**config.mk**
```make
export PLATFORM = ihp-sg13g2
export DESIGN_NAME = rob_controller_flat
export DESIGN_NICKNAME = d
export VERILOG_FILES = /design/src/rtl/rob_if.sv /design/src/rtl/rob_controller.sv /design/src/flat_wrapper.sv
export SDC_FILE = /design/constraint.sdc
export NUM_CORES = 1
export LEC_CHECK = 0
export BUFFER_PORTS_ARGS = -buffer_cell sg13g2_buf_2
export CORE_ASPECT_RATIO = 1.2
export CORE_MARGIN = 25
export CORE_UTILIZATION = 65
export CTS_BUF_LIST = sg13g2_buf_4 sg13g2_buf_8 sg13g2_buf_16
export DETAILED_ROUTE_END_ITERATION = 6
export PLACE_DENSITY = 0.92
export SETUP_SLACK_MARGIN = 0.05
export SLEW_MARGIN = 20
export SYNTH_ARGS = -nofsm -noshare
export SYNTH_HDL_FRONTEND = slang
export SYNTH_SLANG_ARGS = --single-unit
```
**constraint.sdc**
```tcl
create_clock -name clk -period 2.4 [get_ports clk]
set_input_delay 0 -clock clk [delete_from_list [all_inputs] [get_ports clk]]
set_output_delay 0 -clock clk [all_outputs]
set_load 0.005 [all_outputs]
```
**src/rtl/rob_if.sv**
```systemverilog
// Dispatch / writeback / retirement bundle between the reorder buffer and its neighbours.
interface rob_if #(
  parameter int ROB_WIDTH = 3,
  parameter int REG_WIDTH = 5
);
  logic                 issue_req;
  logic [REG_WIDTH-1:0] issue_arch_num;
  logic                 issue_ready;
  logic                 issue;
  logic [ROB_WIDTH-1:0] issue_tag;
  logic                 wb_valid;
  logic [ROB_WIDTH-1:0] wb_tag;
  logic [31:0]          wb_data;
  logic                 flush;
  logic                 commit;
  logic [REG_WIDTH-1:0] commit_arch_num;
  logic [ROB_WIDTH-1:0] commit_tag;
  logic [31:0]          commit_data;
  logic                 rf_reset;
  logic [ROB_WIDTH:0]   count;

  modport master (
    output issue_req, issue_arch_num, wb_valid, wb_tag, wb_data, flush,
    input  issue_ready, issue, issue_tag, commit, commit_arch_num, commit_tag,
           commit_data, rf_reset, count
  );

  modport slave (
    input  issue_req, issue_arch_num, wb_valid, wb_tag, wb_data, flush,
    output issue_ready, issue, issue_tag, commit, commit_arch_num, commit_tag,
           commit_data, rf_reset, count
  );
endinterface

```
**src/rtl/rob_controller.sv**
```systemverilog
// In-order reorder buffer: allocates tags at dispatch, captures CDB results, retires from head.
// Optional feature macro ROB_WB_BYPASS_EN: a writeback to the head retires in the same cycle.
module rob_controller #(
  parameter int ROB_WIDTH = 3,
  parameter int REG_WIDTH = 5
) (
  input  logic   clk,
  input  logic   reset,
  rob_if.slave   rob
);

  localparam int                 DEPTH = 1 << ROB_WIDTH;
  localparam logic [ROB_WIDTH:0] FULL  = (ROB_WIDTH + 1)'(DEPTH);

  logic [DEPTH-1:0]     busy_q;
  logic [DEPTH-1:0]     done_q;
  logic [REG_WIDTH-1:0] arch_q [DEPTH];
  logic [31:0]          data_q [DEPTH];
  logic [ROB_WIDTH-1:0] head_q;
  logic [ROB_WIDTH-1:0] tail_q;
  logic [ROB_WIDTH:0]   count_q;

  logic                 head_busy;
  logic                 head_done;
  logic                 wb_accept;
  logic                 issue_ready_c;
  logic                 issue_c;
  logic                 commit_c;
  logic [31:0]          commit_data_c;
`ifdef ROB_WB_BYPASS_EN
  logic                 bypass_c;
`endif

  always_comb begin
    head_busy     = busy_q[head_q];
    head_done     = done_q[head_q];
    wb_accept     = rob.wb_valid && busy_q[rob.wb_tag] && !done_q[rob.wb_tag];
    // Fullness uses the registered count only, so a same-cycle commit never frees a slot.
    issue_ready_c = reset && !rob.flush && (count_q < FULL);
    issue_c       = rob.issue_req && issue_ready_c;
`ifdef ROB_WB_BYPASS_EN
    bypass_c      = wb_accept && (rob.wb_tag == head_q);
    commit_c      = reset && !rob.flush && head_busy && (head_done || bypass_c);
    commit_data_c = head_done ? data_q[head_q] : rob.wb_data;
`else
    commit_c      = reset && !rob.flush && head_busy && head_done;
    commit_data_c = data_q[head_q];
`endif
  end

  assign rob.issue_ready     = issue_ready_c;
  assign rob.issue           = issue_c;
  assign rob.issue_tag       = tail_q;
  assign rob.commit          = commit_c;
  assign rob.commit_tag      = head_q;
  assign rob.commit_arch_num = arch_q[head_q];
  assign rob.commit_data     = commit_data_c;
  assign rob.rf_reset        = rob.flush || !reset;
  assign rob.count           = count_q;

  // Control state: pointers, occupancy and per-entry status bits.
  always_ff @(posedge clk) begin
    if (!reset || rob.flush) begin
      head_q  <= '0;
      tail_q  <= '0;
      count_q <= '0;
      busy_q  <= '0;
      done_q  <= '0;
    end else begin
      if (wb_accept) begin
        done_q[rob.wb_tag] <= 1'b1;
      end
      // Retire after the writeback update so a bypassed head leaves with done clear.
      if (commit_c) begin
        busy_q[head_q] <= 1'b0;
        done_q[head_q] <= 1'b0;
        head_q         <= head_q + ROB_WIDTH'(1);
      end
      if (issue_c) begin
        busy_q[tail_q] <= 1'b1;
        done_q[tail_q] <= 1'b0;
        tail_q         <= tail_q + ROB_WIDTH'(1);
      end
      case ({issue_c, commit_c})
        2'b10:   count_q <= count_q + (ROB_WIDTH + 1)'(1);
        2'b01:   count_q <= count_q - (ROB_WIDTH + 1)'(1);
        default: count_q <= count_q;
      endcase
    end
  end

  // Payload storage is never reset; busy/done decide whether it is meaningful.
  always_ff @(posedge clk) begin
    if (wb_accept) begin
      data_q[rob.wb_tag] <= rob.wb_data;
    end
    if (issue_c) begin
      arch_q[tail_q] <= rob.issue_arch_num;
    end
  end

endmodule

```
**src/flat_wrapper.sv**
```systemverilog
// flat-port wrapper written by rule: the top's interface ports become plain ports
module rob_controller_flat 
#(
  parameter int ROB_WIDTH = 3,
  parameter int REG_WIDTH = 5
)
  (clk, reset, rob_issue_req, rob_issue_arch_num, rob_wb_valid, rob_wb_tag, rob_wb_data, rob_flush, rob_issue_ready, rob_issue, rob_issue_tag, rob_commit, rob_commit_arch_num, rob_commit_tag, rob_commit_data, rob_rf_reset, rob_count);
  rob_if #(.ROB_WIDTH(ROB_WIDTH), .REG_WIDTH(REG_WIDTH)) rob_i ();
  input  logic clk;
  input  logic reset;
  input wire logic [$bits(rob_i.issue_req)-1:0] rob_issue_req;
  input wire logic [$bits(rob_i.issue_arch_num)-1:0] rob_issue_arch_num;
  input wire logic [$bits(rob_i.wb_valid)-1:0] rob_wb_valid;
  input wire logic [$bits(rob_i.wb_tag)-1:0] rob_wb_tag;
  input wire logic [$bits(rob_i.wb_data)-1:0] rob_wb_data;
  input wire logic [$bits(rob_i.flush)-1:0] rob_flush;
  output wire logic [$bits(rob_i.issue_ready)-1:0] rob_issue_ready;
  output wire logic [$bits(rob_i.issue)-1:0] rob_issue;
  output wire logic [$bits(rob_i.issue_tag)-1:0] rob_issue_tag;
  output wire logic [$bits(rob_i.commit)-1:0] rob_commit;
  output wire logic [$bits(rob_i.commit_arch_num)-1:0] rob_commit_arch_num;
  output wire logic [$bits(rob_i.commit_tag)-1:0] rob_commit_tag;
  output wire logic [$bits(rob_i.commit_data)-1:0] rob_commit_data;
  output wire logic [$bits(rob_i.rf_reset)-1:0] rob_rf_reset;
  output wire logic [$bits(rob_i.count)-1:0] rob_count;
  assign rob_i.issue_req = rob_issue_req;
  assign rob_i.issue_arch_num = rob_issue_arch_num;
  assign rob_i.wb_valid = rob_wb_valid;
  assign rob_i.wb_tag = rob_wb_tag;
  assign rob_i.wb_data = rob_wb_data;
  assign rob_i.flush = rob_flush;
  assign rob_issue_ready = rob_i.issue_ready;
  assign rob_issue = rob_i.issue;
  assign rob_issue_tag = rob_i.issue_tag;
  assign rob_commit = rob_i.commit;
  assign rob_commit_arch_num = rob_i.commit_arch_num;
  assign rob_commit_tag = rob_i.commit_tag;
  assign rob_commit_data = rob_i.commit_data;
  assign rob_rf_reset = rob_i.rf_reset;
  assign rob_count = rob_i.count;
  rob_controller #(.ROB_WIDTH(ROB_WIDTH), .REG_WIDTH(REG_WIDTH)) u_core (.clk(clk), .reset(reset), .rob(rob_i));
endmodule
```
==> results of run 1 <==
sequential cells by signal (all words and copies together) (netlist names), named ones only:
name                   count
u_core.busy_q              8
u_core.rob.count           4
u_core.data_q            256
u_core.done_q              8
u_core.rob.issue_tag       3
u_core.arch_q             40
u_core.rob.commit_tag      3
worst max path at each step:
stage                             start                   to  slack, ps  cells after the start
6_report                      flip-flop  rob_commit_data[28]        470                      5
4_1_cts                       flip-flop  rob_commit_data[29]        450                      5
5_1_grt                       flip-flop  rob_commit_data[28]        360                      5
3_5_place_dp           u_core.busy_q[5]  u_core.data_q[0][0]        690                      6
3_3_place_gp           u_core.busy_q[5]  u_core.data_q[0][7]        770                      6
2_1_floorplan  u_core.rob.commit_tag[1]  u_core.rob.count[2]       1110                      8
timing repair:
action,in CTS,in global routing
setup endpoints to repair,0,0
hold endpoints to repair,298,0
hold buffers,38,0
setup buffers,0,0
critical path: stages, from the launching register on:
cell      delay [ps]
dfrbpq_1         370
buf_1            400
buf_2            310
mux4_1           290
mux2_1           140
buf_2             90
through the flow:
step	total power, mW	hold WS (ps)	area [µm²]
after floorplan	7.93	161	30200
after global placement	8.01	250	30300
after detailed placement	8.03	252	30300
after CTS	12.8	14.3	33400
after global routing	13.1	29.2	33400
final	12.8	41.1	33400
logic make-up after synthesis:
family / Yosys count
buffers and inverters: 134
AND/OR/NAND/NOR: 98
AO/OA/AOI/OAI: 36
other: 1
multiplexers: 415
flip-flops: 325
XOR/XNOR: 7
area by class of cell:
cell class / count / area (µm²) / area share
inverter: 18 / 102 / 0.00304
tie: 325 / 2360 / 0.0707
timing repair buffer: 217 / 2110 / 0.0633
sequential: 325 / 15900 / 0.477
clock buffer: 58 / 2410 / 0.0723
multi-input combinational: 556 / 10500 / 0.314
report_power, final:
group          switching [mW]  internal, mW  total (mW)
combinational           0.194         0.212       0.406
clock                    1.58          3.19        4.77
sequential             0.0611          7.56        7.62
cells in the final DEF, fill, tap and decap left out, types with 3 or more instances in the layout:
cell / synthesis / final
dlygate4sd3_1: 0 / 38
nor2b_1: 4 / 4
buf_2: 26 / 103
nand2_1: 10 / 10
xnor2_1: 6 / 6
nand4_1: 3 / 3
nand2b_1: 3 / 3
a21oi_1: 7 / 7
buf_1: 61 / 75
inv_1: 16 / 16
a21o_1: 9 / 9
and3_1: 5 / 5
nor4_1: 4 / 4
nor2_1: 16 / 16
o21ai_1: 3 / 3
tiehi: 1 / 325
dfrbpq_1: 325 / 325
buf_16: 2 / 48
buf_8: 17 / 10
a221oi_1: 14 / 14
nand3b_1: 4 / 4
mux2_1: 341 / 341
nor3_1: 3 / 3
nor2b_2: 3 / 3
nor2_2: 3 / 3
mux4_1: 74 / 74
a22oi_1: 3 / 3
nand3_1: 13 / 13
and2_1: 21 / 21
layer usage:
| metal | GRT usage | part of all wire | vias to the layer above |
|---|---|---|---|
| Metal5 | 0 | 0.00050 | - |
| Metal4 | 0.000456 | 0.023 | 4 |
| Metal3 | 0.138 | 0.41 | 177 |
| Metal2 | 0.250 | 0.57 | 4250 |
| Metal1 | - | - | 4661 |
==> impl_results.md, run 1 <==
* Layout fillers at 1358
* Final min period at 1930 ps
* # H-tree levels at 3
* TAP cells at 0
* CTS tree: built
* Worst reg2reg path depth at 6
* Worst skew pair latency at 320 ps
* Hpwl dp at 33.6 mm
* Post-synthesis xor/xnor area fraction at 0.00365
* Area share of the largest cell type after synthesis at 0.573
* Metal3 Wirelength at 19.7 mm
* Area Overhead vs Synth at 20.0%
* LEAKAGE at 812 nW
* Metal4 wire len at 1.08 mm
* Remaining DRCs at 0
* PostCTS Resize Cnt at 0
* Mean Syn Cell Area at 27.4 µm²
* R2r startpoint: u_core.rob.commit_tag[1]
* Root Buffer: buf_8
* DP Worst Slack at 692 ps
* GRT Total Usage at 0.0942
* Hold path start: reset
* DR iter-0 viols at 472
* Final setup viols at 0
* Grt total ovfl at 0
* Post-layout util at 0.795
* Routed Antenna Nets at 0
* I/O pin count at 96
* Clock buffer depth at 3
* Seq/Total Area, Yosys at 0.573
* Post-synth cell types at 36
* Main combinational cell family by area after synthesis: multiplexers
* CP Data Arrival Time at 1930 ps
* Main area contributors after synthesis: dfrbpq_1, mux2_1, mux4_1
* DIE WIDTH at 239 µm
* Worst Tran Pin Value at 726 ps
* Detailed-route via count at 9092
* Synthesized netlist cell count at 1016
* Final Hold Viols at 0
* Post-synthesis compound-gate area fraction at 0.0159
* Outcome: finished, final reports clean
* Die H at 277 µm
* CTS sink cnt at 325
* Area leader, netlist: dfrbpq_1
* Relative slew slack at 0.710
* Pre-antenna DRT Iters at 4
* CTS Buf Count at 50
* Hold/Removal Path Class: input pin to flip-flop
* RSZ-0062 raised after global routing: false
* Main synth FF type: dfrbpq_1
* Placed insts at 1403
* Count leader, synth: mux2_1
* Port Buffers at 95
* P per Cell Area at 383 nW/µm²
* Global-route wire length before repair at 73.2 mm
* Setup crit end kind: output port
* Metal2 WL at 27.3 mm
* Setup ws final at 475 ps
* Final worst-path cycle share at 0.802
* Core Rows at 59
* Simple-gate share of the synthesized area at 0.0329
* Crit path max fanout at 8
* Top cells by count, synth: mux2_1, dfrbpq_1, mux4_1
* Register-to-register setup slack at 570 ps
* Vias/cell at 6.07
* Worst Clk Skew at 8.59 ps
* Vias in the first global route at 9946
* DR WL/cell at 32.0 µm
* CP Data Required Time at 2400 ps
* Yosys reg bits at 325
* Max capacitance violation total at 0
* Core Area at 42000 µm²
* Multiplexer area fraction after synthesis at 0.324
* Mapped cell area at 27800 µm²
* Fmax at 519 MHz
* Peak VDD IR at 5.76 mV
* Reg2reg end: u_core.busy_q[7]
* Total Negative Setup Slacks at 0 ps
* Hold Path Depth at 4
* Max Slew Vio Count at 0
* Initial core utilization at 0.663
* RePlAce Congestion at 0.506
* Initial antenna violation count at 0
* Largest net degree at the start of global routing at 9
* WS Path Type: flip-flop to output port
* Clk pin slew, worst setup/hold paths at 30 ps
* Max-fanout violation count at 0
* Layout net count at 1538
* Hold worst-path end: u_core.rob.count[0]
* Share of cells above drive strength 1 at 0.116
* DIE AREA at 66100 µm²
* Warning count from the yosys run at 1
* Final WL at 48.0 mm
* Startpoint types: flip-flop
* Layout Cells excl Fill at 1499
* ANT cells at 0
Note: power is estimated with default switching activity, not from simulation.
==> inputs of run 2 (changes only) <==
--- a/config.mk
+++ b/config.mk
@@ -8,10 +8,10 @@
 export BUFFER_PORTS_ARGS = -buffer_cell sg13g2_buf_2
 export CORE_ASPECT_RATIO = 1.2
 export CORE_MARGIN = 25
-export CORE_UTILIZATION = 65
+export CORE_UTILIZATION = 60
 export CTS_BUF_LIST = sg13g2_buf_4 sg13g2_buf_8 sg13g2_buf_16
 export DETAILED_ROUTE_END_ITERATION = 6
-export PLACE_DENSITY = 0.92
+export PLACE_DENSITY = 0.86
 export SETUP_SLACK_MARGIN = 0.05
 export SLEW_MARGIN = 20
 export SYNTH_ARGS = -nofsm -noshare
==> constraint.sdc (replaced) <==
create_clock -name clk -period 2 [get_ports clk]
set_input_delay 0 -clock clk [delete_from_list [all_inputs] [get_ports clk]]
set_output_delay 0 -clock clk [all_outputs]
set_load 0.005 [all_outputs]
==> run 2 against run 1 <==
Setup slack got worse by 280 ps; routed wire length decreased by 3.0%; clock skew decreased by 0.80 ps; utilization decreased by 6.5 points; cell count increased by 0.33%; global-route usage decreased by 0.68 points; die area increased by 6.7%; first-iteration DRC count decreased by 6.6%; register-to-register slack got worse by 240 ps; critical path depth increased by 5; sequential cell count unchanged; cell area increased by 0.46%.
==> impl_results.md, run 2 (same netlist as run 1, synthesis figures left out) <==
* Outcome: finished, final reports clean
* # H-tree levels at 3 (unchanged)
* Share of cells above drive strength 1 at 0.125 (+0.00892)
* Metal4 wire len at 1.20 mm (+11%)
* Hold/Removal Path Class: input pin to flip-flop
* CP Data Arrival Time at 2010 ps (+80 ps)
* Crit path from: rob_flush
* Global-route wire length before repair at 72.4 mm (-1.0%)
* Grt total ovfl at 0 (unchanged)
* Metal3 Wirelength at 19.2 mm (-2.2%)
* DIE AREA at 70500 µm² (+6.7%)
* Final Hold Viols at 0 (unchanged)
* Startpoint types: input pin
* Max-fanout violation count at 0 (unchanged)
* Worst reg2reg path depth at 7 (+1)
* Area Overhead vs Synth at 20.6%
* R2r startpoint: u_core.rob.commit_tag[1]
* Peak VDD IR at 4.50 mV (-22%)
* Detailed-route via count at 8931 (-1.8%)
* Max Slew Vio Count at 0 (unchanged)
* Total Negative Setup Slacks at 0 ps (unchanged)
* Commonest non-fill, non-tap cells in the layout: mux2_1, dfrbpq_1, tiehi
* Vias/cell at 5.94 (-2.1%)
* Setup crit end kind: flip-flop
* PostCTS Resize Cnt at 0 (unchanged)
* Routed Antenna Nets at 0 (unchanged)
* Reg2reg end: u_core.rob.count[2]
* Worst Tran Pin Value at 538 ps (-188 ps)
* Layout net count at 1543 (+0.33%)
* Clk pin slew, worst setup/hold paths at 30 ps (about the same)
* Register-to-register setup slack at 330 ps (-240 ps)
* Initial core utilization at 0.606 (-0.0568)
* Post-placement cell area at 30500 µm² (+0.45%)
* CTS Buf Count at 50 (unchanged)
* Fmax at 553 MHz
* Most flops, register: u_core.data_q
* CTS sink cnt at 325 (unchanged)
* Metal2 WL at 26.1 mm (-4.3%)
* Core Rows at 62 (+5.1%)
* Clock buffer depth at 3 (unchanged)
* Initial antenna violation count at 0 (unchanged)
* Final min period at 1810 ps
* Worst skew pair latency at 320 ps (about the same)
* Die H at 286 µm (+3.3%)
* P per Cell Area at 458 nW/µm² (+19%)
* Final WL at 46.6 mm (-3.0%)
* Port Buffers at 95 (unchanged)
* DR WL/cell at 31.0 µm (-3.4%)
* Core Area at 45900 µm² (+9.4%)
* Final worst-path cycle share at 0.904
* RePlAce Congestion at 0.503 (-0.55%)
* ANT cells at 0 (unchanged)
* Commonest non-fill, non-tap cell in the layout: mux2_1
* DIE WIDTH at 247 µm (+3.2%)
* WS Path Type: input pin to flip-flop
* Regs by FF count: u_core.data_q (256), u_core.arch_q (40)
* Crit path max fanout at 7 (-1)
* Placed insts at 1407 (+0.29%)
* CP endpoint: u_core.arch_q[3][3]
* Vias in the first global route at 10001 (+0.55%)
* Hpwl dp at 34.4 mm (+2.2%)
* Largest net degree at the start of global routing at 9 (unchanged)
* RSZ-0062 raised after global routing: false
* CP Data Required Time at 2200 ps (-200 ps)
* TAP cells at 0 (unchanged)
* Root Buffer: buf_8
* Layout fillers at 1731 (+27%)
* I/O pin count at 96 (unchanged)
* Layout Cells excl Fill at 1504 (+0.33%)
* Relative slew slack at 0.785 (+0.0750)
* Post-layout util at 0.730 (-0.0648)
* Multi-input gate area at 10500 µm² (unchanged)
* Remaining DRCs at 0 (unchanged)
* CTS tree: built
* Worst Clk Skew at 7.79 ps (-0.800 ps)
* Pre-antenna DRT Iters at 4 (unchanged)
* FF+latch area at 15900 µm² (unchanged)
* Max reg flops at 256 (unchanged)
* LEAKAGE at 1040 nW (+28%)
* Final setup viols at 0 (unchanged)
* DR iter-0 viols at 441 (-6.6%)
* Design area at 33500 µm² (+0.46%)
* Max capacitance violation total at 0 (unchanged)
* GRT Total Usage at 0.0874 (-0.00675)
run 2: cell count changes in the layout (fill, tap and decap cells not counted), sizes merged:
cell / delta
buf: +4
dlygate4sd3: +1
run 2: worst max-delay path, stage by stage:
cell           delay [ps]
dlygate4sd3_1         370
buf_2                  80
nor2b_2               110
dlygate4sd3_1         410
inv_2                  60
buf_1                 130
nor2_1                180
nand3_1               190
nor2_2                250
mux2_1                220
run 2: metal layers:
| metal | GRT usage | vias up | part of all wire |
|---|---|---|---|
| Metal1 | - | 4668 | - |
| Metal2 | 0.227 | 4079 | 0.56 |
| Metal3 | 0.130 | 177 | 0.41 |
| Metal4 | 0.00327 | 7 | 0.026 |
| Metal5 | 0 | - | 0.00082 |
run 2: where the power goes:
group | switching (mW) | internal (mW) | total (mW)
clock network | 1.89 | 3.83 | 5.73
registers | 0.0718 | 9.07 | 9.14
logic | 0.225 | 0.255 | 0.481
total | 2.19 | 13.2 | 15.3
run 2: worst min-delay path by stage:
| stage | from | endpoint | slack, ps | cells past startpoint |
|---|---|---|---|---|
| 2_1_floorplan | u_core.rob.issue_tag[0] | rob_issue_tag[0] | 160 | 0 |
| 3_3_place_gp | rob_wb_data[25] | u_core.data_q[1][25] | 250 | 2 |
| 3_5_place_dp | rob_wb_data[15] | u_core.data_q[7][15] | 250 | 2 |
| 4_1_cts | reset | u_core.rob.count[1] | 40 | 4 |
| 5_1_grt | reset | u_core.rob.count[1] | 30 | 4 |
| 6_report | rob_issue_req | u_core.rob.count[3] | 60 | 4 |
run 2: area by class of cell:
class,instances,share of cell area
clock buffer,58,0.0720
multi-input combinational,556,0.312
tie,325,0.0704
timing repair buffer,222,0.0676
inverter,18,0.00303
sequential,325,0.475
run 2: through the flow:
step	hold slack [ps]	worst slack, ps	total power [mW]
6_report	59.3	192	15.3
3_5_place_dp	251	377	9.63
3_3_place_gp	251	462	9.61
5_1_grt	32.9	115	15.7
2_1_floorplan	161	710	9.51
4_1_cts	35.9	235	15.4
run 2: what timing repair did:
| action | CTS | global route |
|---|---|---|
| hold buffers | 39 | 0 |
| setup buffers | 0 | 0 |
| endpoints found under the hold margin | 300 | 0 |
| endpoints found under the setup margin | 0 | 0 |
==> inputs of run 3 (changes only) <==
--- a/config.mk
+++ b/config.mk
@@ -11,7 +11,7 @@
 export CORE_UTILIZATION = 60
 export CTS_BUF_LIST = sg13g2_buf_4 sg13g2_buf_8 sg13g2_buf_16
 export DETAILED_ROUTE_END_ITERATION = 6
-export PLACE_DENSITY = 0.86
+export PLACE_DENSITY = 0.82
 export SETUP_SLACK_MARGIN = 0.05
 export SLEW_MARGIN = 20
 export SYNTH_ARGS = -nofsm -noshare
==> run 3 against run 2 <==
Cell count down 0.33%; critical path depth down 4; via count down 0.71%; clock-buffer cell count unchanged; hold slack worse by 17 ps; routed wire length down 1.4%; critical endpoint is now u_core.data_q[6][25]; largest cell class unchanged.
==> impl_results.md, run 3 (same netlist as run 1, synthesis figures left out) <==
* Worst Tran Pin Value at 756 ps (+218 ps)
* Layout net count at 1538 (-0.32%)
* Global-route wire length before repair at 70.6 mm (-2.6%)
* Outcome: finished, final reports clean
* Grt total ovfl at 0 (unchanged)
* LEAKAGE at 1030 nW (-1.2%)
* RePlAce Congestion at 0.493 (-1.9%)
* Commonest non-fill, non-tap cells in the layout: mux2_1, dfrbpq_1, tiehi
* Delay-heaviest family, CP: simple AND/OR/NAND/NOR gates
* DR WL/cell at 30.6 µm (-1.0%)
* Power Total at 15.3 mW (about the same)
* Routed Antenna Nets at 0 (unchanged)
* Worst skew pair latency at 320 ps (about the same)
* P per Cell Area at 458 nW/µm² (about the same)
* Design area at 33500 µm² (about the same)
* DIE AREA at 70500 µm² (unchanged)
* Vias/cell at 5.92 (-0.37%)
* CTS Buf Count at 50 (unchanged)
* Final worst-path cycle share at 0.891 (-0.0131)
* Hold/Removal Path Class: input pin to flip-flop
* Crit path max fanout at 8 (+1)
* Regs by FF count: u_core.data_q (256), u_core.arch_q (40)
* Critical path, cell by cell: nor2b_1, a21oi_1, and2_1, nand3_1, buf_1, mux2_1
* Startpoint types: flip-flop
* Crit path from: u_core.done_q[2]
* Fmax at 561 MHz (+1.5%)
* Detailed-route via count at 8868 (-0.71%)
* Hpwl dp at 33.6 mm (-2.2%)
* CTS sink cnt at 325 (unchanged)
* Placed insts at 1403 (-0.28%)
* Remaining DRCs at 0 (unchanged)
* Max-fanout violation count at 0 (unchanged)
* Setup crit end kind: flip-flop
* PostCTS Resize Cnt at 0 (unchanged)
* TAP cells at 0 (unchanged)
* Total Negative Setup Slacks at 0 ps (unchanged)
* Vias in the first global route at 9781 (-2.2%)
* CP max stage cell: nand3_1
* CP max stage delay at 630 ps (+220 ps)
* R2r startpoint: u_core.done_q[2]
* Core Rows at 62 (unchanged)
* Commonest non-fill, non-tap cell in the layout: mux2_1
* Area Overhead vs Synth at 20.5% (about the same)
* Worst Path Buf+Inv at 1 (-4)
* Worst Clk Skew at 8.34 ps (+0.549 ps)
* DIE WIDTH at 247 µm (unchanged)
* CP Data Required Time at 2200 ps (about the same)
* Core Area at 45900 µm² (unchanged)
* Clock buffer depth at 3 (unchanged)
* RSZ-0062 raised after global routing: false
* Layout Cells excl Fill at 1499 (-0.33%)
* Die H at 286 µm (unchanged)
* Hold path start: rob_wb_tag[1]
* WS Path Type: flip-flop to flip-flop
* # H-tree levels at 3 (unchanged)
* Final Hold Viols at 0 (unchanged)
* Initial antenna violation count at 0 (unchanged)
* Post-layout util at 0.730 (about the same)
* Max reg flops at 256 (unchanged)
* Final min period at 1780 ps (-26.2 ps)
* Initial core utilization at 0.606 (unchanged)
* Max Slew Vio Count at 0 (unchanged)
* Max capacitance violation total at 0 (unchanged)
* Final WL at 45.9 mm (-1.4%)
* Post-placement cell area at 30500 µm² (about the same)
* Most flops, register: u_core.data_q
* Pre-antenna DRT Iters at 4 (unchanged)
* Port Buffers at 95 (unchanged)
* CP Data Arrival Time at 1980 ps (-30 ps)
* Root Buffer: buf_8
* GRT Total Usage at 0.0850 (-0.00248)
* ANT cells at 0 (unchanged)
* DR iter-0 viols at 410 (-7.0%)
* Peak VDD IR at 4.62 mV (+2.6%)
* I/O pin count at 96 (unchanged)
* Relative slew slack at 0.699 (-0.0868)
* Largest net degree at the start of global routing at 9 (unchanged)
* CTS tree: built
* Final setup viols at 0 (unchanged)
* Clk pin slew, worst setup/hold paths at 30 ps (about the same)
* Share of cells above drive strength 1 at 0.130 (+0.00509)
-- run 3: metal layers --
| layer | track usage | wire [µm] | share of wire |
|---|---|---|---|
| Metal2 | 0.215 | 25300 | 0.55 |
| Metal5 | 0 | 12 | 0.00026 |
| Metal4 | 0.00105 | 725 | 0.016 |
| Metal3 | 0.132 | 19900 | 0.43 |
-- run 3: cell type report --
cell class,instances,area [µm²]
Fill cell,1788,12400
Multi-Input combinational cell,556,10500
Timing Repair Buffer,217,2250
Sequential cell,325,15900
Inverter,18,102
Clock buffer,58,2410
Tie cell,325,2360
-- run 3: path summary, 6_finish.rpt --
check / depth (start not counted) / slack [ps] / endpoint
min reg2reg: 2 / 310 / u_core.done_q[2]
min: 4 / 40 / u_core.done_q[1]
max: 6 / 220 / u_core.data_q[6][25]
max reg2reg: 6 / 220 / u_core.data_q[6][25]
-- run 3: power breakdown --
group / switching [mW] / total, mW / internal, mW
clock: 1.89 / 5.72 / 3.83
combinational: 0.225 / 0.479 / 0.254
sequential: 0.0689 / 9.14 / 9.07
-- run 3: timing repair --
action	CTS	global route
hold endpoints to repair	296	1
setup buffers	0	0
hold buffers	37	1
-- run 3: worst min-delay path: stages --
cell	delay, ps
buf_2	100
nor2_2	80
nand3_1	60
a221oi_1	80
-- run 3: through the flow --
| step | hold slack (ps) | setup slack, ps |
|---|---|---|
| 5_1_grt | 29.7 | 136 |
| 4_1_cts | 2.67 | 222 |
| 6_report | 42.6 | 218 |
| 3_5_place_dp | 254 | 248 |
| 2_1_floorplan | 161 | 710 |
| 3_3_place_gp | 255 | 319 |
